[config.mk]
export PLATFORM = ihp-sg13g2
export DESIGN_NAME = aes_key_expander
export DESIGN_NICKNAME = d
export VERILOG_FILES = /design/src/rtl/aes_key_expander.sv
export SDC_FILE = /design/constraint.sdc
export NUM_CORES = 2
export LEC_CHECK = 0
export BUFFER_PORTS_ARGS = -buffer_cell sg13g2_buf_2
export CORE_AREA = 24 24 573 439
export CTS_CLUSTER_DIAMETER = 80
export CTS_CLUSTER_SIZE = 5
export DETAILED_ROUTE_END_ITERATION = 12
export DIE_AREA = 0 0 597 463
export PLACE_DENSITY_LB_ADDON = 0.2
export REMOVE_ABC_BUFFERS = 1
export SLEW_MARGIN = 20
export SYNTH_ARGS = -nofsm -noshare
export SYNTH_HDL_FRONTEND = slang
export SYNTH_SLANG_ARGS = --single-unit
[constraint.sdc]
create_clock -name clk -period 18.8 [get_ports clk]
set_input_delay 1.88 -clock clk [delete_from_list [all_inputs] [get_ports clk]]
set_output_delay 1.88 -clock clk [all_outputs]
set_load 0.03 [all_outputs]
[src/rtl/aes_key_expander.sv]
// aes_key_expander: word-serial AES-128/192/256 key schedule engine feeding a multi-slot round-key RAM
// Ports: clk, reset (async, active-high); start/mode/slot/key job request, accepted when start && ready;
//        ready/busy engine status; rk_we/rk_addr/rk_data round-key RAM write port ({slot, round});
//        done/err one-cycle completion/rejection pulses; slot_valid per-slot complete-schedule flags.
// Build option: AES_KEYEXP_AES192_EN enables mode 01 (AES-192); otherwise mode 01 is rejected as illegal.
module aes_key_expander #(
    parameter int NUM_SLOTS = 2,
    parameter int SLOT_W    = (NUM_SLOTS > 1) ? $clog2(NUM_SLOTS) : 1
) (
    input  logic                 clk,
    input  logic                 reset,
    input  logic                 start,
    input  logic [1:0]           mode,
    input  logic [SLOT_W-1:0]    slot,
    input  logic [255:0]         key,
    output logic                 ready,
    output logic                 busy,
    output logic                 rk_we,
    output logic [SLOT_W+3:0]    rk_addr,
    output logic [127:0]         rk_data,
    output logic                 done,
    output logic                 err,
    output logic [NUM_SLOTS-1:0] slot_valid
);
    typedef enum logic {IDLE, RUN} state_t;

    localparam logic [0:255][7:0] SBOX = {
        128'h637c777bf26b6fc53001672bfed7ab76, 128'hca82c97dfa5947f0add4a2af9ca472c0,
        128'hb7fd9326363ff7cc34a5e5f171d83115, 128'h04c723c31896059a071280e2eb27b275,
        128'h09832c1a1b6e5aa0523bd6b329e32f84, 128'h53d100ed20fcb15b6acbbe394a4c58cf,
        128'hd0efaafb434d338545f9027f503c9fa8, 128'h51a3408f929d38f5bcb6da2110fff3d2,
        128'hcd0c13ec5f974417c4a77e3d645d1973, 128'h60814fdc222a908846eeb814de5e0bdb,
        128'he0323a0a4906245cc2d3ac629195e479, 128'he7c8376d8dd54ea96c56f4ea657aae08,
        128'hba78252e1ca6b4c6e8dd741f4bbd8b8a, 128'h703eb5664803f60e613557b986c11d9e,
        128'he1f8981169d98e949b1e87e9ce5528df, 128'h8ca1890dbfe6426841992d0fb054bb16
    };

    state_t                state_q, state_d;
    logic [1:0]            mode_q, mode_d;
    logic [SLOT_W-1:0]     slot_q, slot_d;
    logic [255:0]          key_q, key_d;
    logic [5:0]            i_q, i_d;
    logic [2:0]            m_q, m_d;
    logic [7:0]            rcon_q, rcon_d;
    logic [7:0][31:0]      hist_q, hist_d;
    logic                  rk_we_q, rk_we_d;
    logic [SLOT_W+3:0]     rk_addr_q, rk_addr_d;
    logic [127:0]          rk_data_q, rk_data_d;
    logic                  done_q, done_d;
    logic                  err_q, err_d;
    logic [NUM_SLOTS-1:0]  sv_q, sv_d;

    logic                  legal_mode, legal, key_phase;
    logic [2:0]            nk_last;
    logic [5:0]            last_i;
    logic [31:0]           prev, back, sub_in, sub_out, t, w;

`ifdef AES_KEYEXP_AES192_EN
    assign legal_mode = mode != 2'b11;
    assign nk_last    = mode_q == 2'b10 ? 3'd7 : mode_q == 2'b01 ? 3'd5 : 3'd3;
    assign last_i     = mode_q == 2'b10 ? 6'd59 : mode_q == 2'b01 ? 6'd51 : 6'd43;
    assign back       = mode_q == 2'b10 ? hist_q[7] : mode_q == 2'b01 ? hist_q[5] : hist_q[3];
`else
    assign legal_mode = mode == 2'b00 || mode == 2'b10;
    assign nk_last    = mode_q == 2'b10 ? 3'd7 : 3'd3;
    assign last_i     = mode_q == 2'b10 ? 6'd59 : 6'd43;
    assign back       = mode_q == 2'b10 ? hist_q[7] : hist_q[3];
`endif

    assign legal     = legal_mode && (32'(slot) < NUM_SLOTS);
    assign key_phase = i_q <= {3'd0, nk_last};
    assign prev      = hist_q[0];
    // Byte 0 sits in the low bits, so RotWord is a rotate right by one byte.
    assign sub_in    = m_q == 3'd0 ? {prev[7:0], prev[31:8]} : prev;
    assign sub_out   = {SBOX[sub_in[31:24]], SBOX[sub_in[23:16]], SBOX[sub_in[15:8]], SBOX[sub_in[7:0]]};
    assign t         = m_q == 3'd0 ? sub_out ^ {24'd0, rcon_q}
                     : (mode_q == 2'b10 && m_q == 3'd4) ? sub_out : prev;
    assign w         = key_phase ? key_q[{i_q[2:0], 5'd0} +: 32] : back ^ t;

    always_comb begin
        state_d   = state_q;
        mode_d    = mode_q;
        slot_d    = slot_q;
        key_d     = key_q;
        i_d       = i_q;
        m_d       = m_q;
        rcon_d    = rcon_q;
        hist_d    = hist_q;
        rk_we_d   = 1'b0;
        rk_addr_d = rk_addr_q;
        rk_data_d = rk_data_q;
        done_d    = 1'b0;
        err_d     = 1'b0;
        sv_d      = sv_q;
        if (state_q == IDLE) begin
            if (start && legal) begin
                state_d    = RUN;
                mode_d     = mode;
                slot_d     = slot;
                key_d      = key;
                i_d        = 6'd0;
                m_d        = 3'd0;
                rcon_d     = 8'h01;
                sv_d[slot] = 1'b0;
            end else if (start) begin
                err_d = 1'b1;
            end
        end else begin
            hist_d = {hist_q[6:0], w};
            i_d    = i_q + 6'd1;
            m_d    = m_q == nk_last ? 3'd0 : m_q + 3'd1;
            if (m_q == 3'd0 && !key_phase)
                rcon_d = {rcon_q[6:0], 1'b0} ^ (rcon_q[7] ? 8'h1b : 8'h00);
            // Every fourth word completes a round key; the newest word is still combinational.
            if (i_q[1:0] == 2'd3) begin
                rk_we_d   = 1'b1;
                rk_addr_d = {slot_q, i_q[5:2]};
                rk_data_d = {w, hist_q[0], hist_q[1], hist_q[2]};
            end
            if (i_q == last_i) begin
                state_d      = IDLE;
                done_d       = 1'b1;
                sv_d[slot_q] = 1'b1;
            end
        end
    end

    always_ff @(posedge clk or posedge reset) begin
        if (reset) begin
            state_q   <= IDLE;
            mode_q    <= 2'b00;
            slot_q    <= '0;
            key_q     <= '0;
            i_q       <= '0;
            m_q       <= '0;
            rcon_q    <= '0;
            hist_q    <= '0;
            rk_we_q   <= 1'b0;
            rk_addr_q <= '0;
            rk_data_q <= '0;
            done_q    <= 1'b0;
            err_q     <= 1'b0;
            sv_q      <= '0;
        end else begin
            state_q   <= state_d;
            mode_q    <= mode_d;
            slot_q    <= slot_d;
            key_q     <= key_d;
            i_q       <= i_d;
            m_q       <= m_d;
            rcon_q    <= rcon_d;
            hist_q    <= hist_d;
            rk_we_q   <= rk_we_d;
            rk_addr_q <= rk_addr_d;
            rk_data_q <= rk_data_d;
            done_q    <= done_d;
            err_q     <= err_d;
            sv_q      <= sv_d;
        end
    end

    assign ready      = state_q == IDLE;
    assign busy       = state_q == RUN;
    assign rk_we      = rk_we_q;
    assign rk_addr    = rk_addr_q;
    assign rk_data    = rk_data_q;
    assign done       = done_q;
    assign err        = err_q;
    assign slot_valid = sv_q;
endmodule

* Word-level counts from Yosys, hierarchy flattened
Memory sizes are Yosys's and may differ from the RTL's.
Cells that the tools add are included.
** Storage, ports and cells
- Memories kept :: 4
- Memory bits (read-only) :: 8192
- Output and inout port bits :: 140
- Flip-flop bits (word level) :: 671
** Memory list
- (no name shown) :: words 256, width 8, read ports 1, clocked after memory_dff 0, write ports 0, line 75 : assign sub_out = {SBOX[sub_in[31:24]], SBOX[sub_in[23:16]], SBOX[sub_in[15:8]], SBOX[sub_in[7:0]]};
- (no name shown) :: words 256, width 8, read ports 1, clocked after memory_dff 0, write ports 0, line 75
- (no name shown) :: words 256, width 8, read ports 1, clocked after memory_dff 0, write ports 0, line 75
- (no name shown) :: words 256, width 8, read ports 1, clocked after memory_dff 0, write ports 0, line 75
** Operators by class
- Muxes and demuxes :: 41
- Add/sub/neg operators :: 2
- Equality and inequality tests :: 8
- Reductions and logical operators :: 14
- Bitwise operators :: 11
- Shifts and indexed selects :: 1
- Order comparisons :: 9
** Operators by type and width (number)
- 256-bit by 9-bit indexed part select with 32-bit output :: 1
- 32-bit 2-to-1 mux :: 5
- 8-bit 2-to-1 mux :: 11
- 9-bit >= comparator, second input constant :: 4
- 8-bit inverter with 9-bit output :: 4
- 32-bit XOR :: 1
- 32-bit by 8-bit XOR with 32-bit output :: 1
- 1-bit 2-to-1 mux :: 12
- 3-bit 2-to-1 mux :: 4
- 6-bit 2-to-1 mux :: 2
- 5-bit 2-to-1 mux :: 2
- 2-bit AND reduction :: 4
- 8-bit by 5-bit XOR with 8-bit output :: 1
- 6-bit by 1-bit adder with 6-bit output, second input constant :: 1
- 2-bit == test, second input constant :: 3
- 6-bit == test :: 1
- 6-bit by 3-bit <= comparator with 1-bit output :: 1
- 2-bit 2-to-1 mux :: 3
- 1-bit logical AND :: 5
- 1-bit by 2-bit < comparator with 1-bit output, second input constant :: 2
- 2-bit by 1-bit inequality test with 1-bit output, second input constant :: 2
- 3-bit by 1-bit adder with 3-bit output, second input constant :: 1
- 3-bit == test :: 1
- 3-bit == test, second input constant :: 1
- other kinds (11) :: 13

* Longest topological paths before layout
- Depth in word-level cells :: 10
- Depth in mapped cells :: 17
- Depth with buffers taken out :: 10

* Least setup slack after synthesis
OpenSTA, ideal clock, no wires.
- Path kind :: input port to flip-flop
- From :: input port mode[0]
- To :: register mode_q[1]
- Cell stages on the path :: 7
- Path buffers :: 4
- Data required time :: 18.678 ns
- Arrival time :: 2.791 ns
- Library setup time :: 0.122 ns
- Setup slack :: 15.887 ns
- Cells stage by stage :: nand2b_1 -> buf_1 -> nor2_1 -> buf_1 -> buf_1 -> buf_1 -> mux2_1
** Between the ends
- Word-level cells in the longest chain between the ends :: 4
- Elaborated cells between the ends (all ways) :: 5
- Classes of those cells :: eq/ne: 1; reduce/logical: 4
** Ends and longest elaborated chain
- from (decl) :: line 13 : input logic [1:0] mode,
- 2-bit == test / 2-bit logical NOT (equally long branches) :: line 64 : assign legal_mode = mode == 2'b00 || mode == 2'b10;
- 1-bit logical OR (*) :: line 64
- 1-bit logical AND (*) :: line 96 : if (start && legal) begin
- 2-bit AND reduction (no source line) (*)
- to (signal assigned) :: line 146 : mode_q <= mode_d;
- to (decl) :: line 39 : logic [1:0] mode_q, mode_d;
Mark *: on every way between the ends. The rest lies on a longest branch, timed or not.
A chain may end at the register's enable or synchronous reset.

* Worst setup path after layout
- From :: register m_q[0]
- To :: register rk_data_q[118] (netlist: rk_data[118])
** Between the ends
- Word-level cells in the longest chain between the ends :: 10
- Elaborated cells between the ends (all ways) :: 13
- Classes of those cells :: eq/ne: 1; mux: 6; bitwise: 3; reduce/logical: 2; memory: 1
** Ends and longest elaborated chain
- from (decl) :: line 43 : logic [2:0] m_q, m_d;
- from (signal assigned) :: line 150 : m_q <= m_d;
- 3-bit logical NOT :: line 74, 76
- 32-bit 2-to-1 mux :: line 74 : assign sub_in = m_q == 3'd0 ? {prev[7:0], prev[31:8]} : prev;
- 8-bit inverter with 9-bit output (not written as such) :: line 75
- memory 256 x 8 bit
- 8-bit 2-to-1 mux (not written as such) (2 in a row) :: line 75
- 32-bit 2-to-1 mux / 32-bit by 8-bit XOR with 32-bit output (equally long branches) :: line 77, 76
- 32-bit 2-to-1 mux (*) :: line 76 : assign t = m_q == 3'd0 ? sub_out ^ {24'd0, rcon_q}
- 32-bit XOR (*) :: line 78 : assign w = key_phase ? key_q[{i_q[2:0], 5'd0} +: 32] : back ^ t;
- 32-bit 2-to-1 mux (*) :: line 78
- to (signal assigned) :: line 155 : rk_data_q <= rk_data_d;
- to (decl) :: line 48 : logic [127:0] rk_data_q, rk_data_d;
Mark *: on every way between the ends. The rest lies on a longest branch, timed or not. The select of a mux whose other input is x is not followed.

==> flow_summary.ini <==
[die]
initial_core_util_pct = 40.8
rows = 109
die_h_um = 463
io_pins = 402
num_tap_cells = 0
die-area_um2 = 276000
core-area_um2 = 226000
die_w_um = 597

[sta]
drv_fanout = 1
fmax_mhz = 245
setup_viol = 0
relSlewSlack_pct = 61.8
max_slew.worst_pin.slew_ns = 0.957
finClkSkew_ns = 0.0709
tns_ns = 0
finalHoldViolCount = 0
fin_crit_ns = 4.09
drv_slew = 0
rsz0062_at_grt = false
finalCritPeriodShare_pct = 21.7

[power]
p_leak_nw = 8430
sequentialPowerShare_pct = 28.6
comb_power_share_pct = 50.6
ir_worst_vdd_v = 0.00237
clkPwrFrac_pct = 20.7
switchingPower_w = 0.00423
swShare_pct = 42.4
p_int_w = 0.00573
cellPowerDensity_nw_per_um2 = 98.2

[drt]
wl_um = 310000
drt_iter0_drc = 5103
wl_per_cell_um = 47.9
num_vias = 50800
metal4_wirelength_um = 24900
drt-vias-per-instance = 7.85
post-route-drc-count = 0
wl_metal2_um = 122000
metal3_length_um = 150000
first_pass_iters = 6
ant_nets = 0

[logic_synthesis]
ys_seq_area_share_pct = 35.6
synth.most_common_cell = mux2_1
synthDominantCellAreaShare_pct = 35.6
yosysTopAreaCell = dfrbpq_1
ys.flop_type = dfrbpq_1
post_synth.cell_area_avg_um2 = 15.9
synth_area_leaders = dfrbpq_1 36%, mux2_1 16%, o21ai_1 5.5%
ys_types = 39
synth-seq-cells = 671
synthTopCellsByCount = 817 x mux2_1, 671 x dfrbpq_1, 557 x o21ai_1
synth_cells = 5821
synth.cell_area_um2 = 92300
yosys_warnings = 1

[global_routing]
grt_max_degree = 17
groute.usage.overall_pct = 13.9
grt_pass1_wl_um = 433000
grt_pass1_vias = 51200
gr-total-overflow = 0
antenna_found_initial = 0

[critical_path]
critPathMaxFanout = 8
critical_path.startpoint_type = flop
arrival_ns = 4.38
worstSetupEndpointType = flop
crit_type = reg -> reg
rr_worst_depth = 18
crit_required_ns = 19.10

[place]
dp_cells = 6277
port_buffers = 401
dp_hpwl_um = 249000
gp_congestion = 0.701

[clocking]
cts_inserted_buffers = 185
cts-resized-gates = 0
clkSinkCount = 671
clk_pin_slew_ns = 0.02
cts_tree = done
cts_root_buffer = buf_16
cts_setup_buffers = 0
clk_latency_ns = 0.47
cts.htree.levels = 5
clk_path_buf_depth = 4
cts_hold_buf = 0

[job]
maxCapViolations = 0

[cells_and_area]
nets = 6726
drive_above_1_share_pct = 9.60
antenna_cells = 0
fill_cells = 13500
area_growth_pct = 10.0
stdcell_count = 6476

[hold_path]
hp-class = reg -> reg
hold_depth = 1

[run_status]
status = complete, but fails checks
violations = fanout limit
## worst paths after layout
path,startpoint,slack [ns],endpoint
setup reg to reg,m_q[0]$_DFFE_PP0P_,14.71,rk_data[118]$_DFFE_PP0P_
max in group asynchronous,reset,14.91,hist_q[82]$_DFFE_PP0P_
min in group asynchronous,reset,1.87,hist_q[140]$_DFFE_PP0P_
hold reg to reg,hist_q[170]$_DFFE_PP0P_,0.27,hist_q[202]$_DFFE_PP0P_
hold / removal,hist_q[170]$_DFFE_PP0P_,0.27,hist_q[202]$_DFFE_PP0P_
setup / recovery,m_q[0]$_DFFE_PP0P_,14.71,rk_data[118]$_DFFE_PP0P_
## cell usage in the layout (no fill, tap or decap), types with 31 or more instances in the layout
cell      count
xnor2_1      41
a21o_1       61
buf_2       401
nor4_1       62
nand3_1     312
and2_1       80
mux2_1      817
nor2b_1      78
buf_16      193
buf_1       896
dfrbpq_1    671
nand2b_1    111
nand4_1      58
o21ai_1     557
a221oi_1    225
mux4_1       71
nand3b_1     31
inv_1        48
a21oi_1     415
nand2_1     413
nor2_1      381
or2_1        63
a22oi_1     142
nor3_1      236
## power by group through the flow
stage,Sequential [W],Clock [W],Combinational [W]
6_report,0.00285,0.00206,0.00505
5_1_grt,0.00290,0.00214,0.00524
4_1_cts,0.00286,0.00207,0.00483
3_5_place_dp,0.00287,0,0.00481
3_3_place_gp,0.00286,0,0.00485
2_1_floorplan,0.00310,0,0.00300
## critical path: stages (launching register included)
cell	delay, ns
dfrbpq_1	0.24
nor3_2	0.34
buf_1	0.26
buf_1	0.26
buf_1	0.21
buf_1	0.19
buf_1	0.20
mux2_1	0.21
buf_1	0.18
buf_1	0.15
buf_1	0.17
nor2_1	0.14
a22oi_1	0.10
o21ai_1	0.11
a221oi_1	0.09
nor4_1	0.67
mux2_1	0.25
xnor2_1	0.10
a22oi_1	0.07
## registers in the layout, indices dropped and copies added, names as in the netlist
register    flops
done            1
slot_valid      2
m_q             3
rk_addr         5
mode_q          2
rk_data       128
rk_we           1
err             1
i_q             6
key_q         256
prev           32
hist_q        224
busy            1
slot_q          1
rcon_q          8
## routing by layer
metal | share of wire [%] | track usage, % | vias to the layer above
Metal2 | 39 | 27.3 | 24000
Metal1 | - | - | 22800
Metal3 | 48 | 25.1 | 3367
Metal4 | 8.0 | 1.45 | 642
Metal5 | 4.6 | 1.87 | -
## kinds of logic (layout without fill, tap and decap cells)
kind of cell / Yosys count / after routing / synth area share [%]
AOI/OAI and AO/OA: 1400 / 1400 / 15.6
xor gates and xnor gates: 59 / 59 / 0.928
buffers and inverters: 893 / 1548 / 10.8
DFF: 671 / 671 / 35.6
muxes: 889 / 889 / 19.0
and+or+nand+nor: 1909 / 1909 / 18.0
## layout make-up
class / instances / area (µm²) / area share [%]
Clock buffer: 194 / 8780 / 8.65
Inverter: 52 / 298 / 0.293
Multi-Input combinational cell: 4257 / 49400 / 48.7
Clock inverter: 5 / 29.0 / 0.0286
Sequential cell: 671 / 32900 / 32.4
Timing Repair Buffer: 1297 / 10100 / 9.99
## metrics by stage
step / setup slack [ns] / instance area (µm²) / total power (W) / utilization (%) / hold slack, ns
global route: 14.53 / 102000 / 0.0103 / 44.9 / 0.221
floorplan: 4.61 / 82600 / 0.00610 / - / 0.263
CTS: 14.79 / 102000 / 0.00976 / 44.9 / 0.221
finish: 14.71 / 102000 / 0.00996 / 44.9 / 0.275
global placement: 14.48 / 92700 / 0.00771 / 41.0 / 0.271
detailed placement: 14.45 / 92700 / 0.00767 / 41.0 / 0.275
Note: power is estimated with default switching activity, not from simulation.
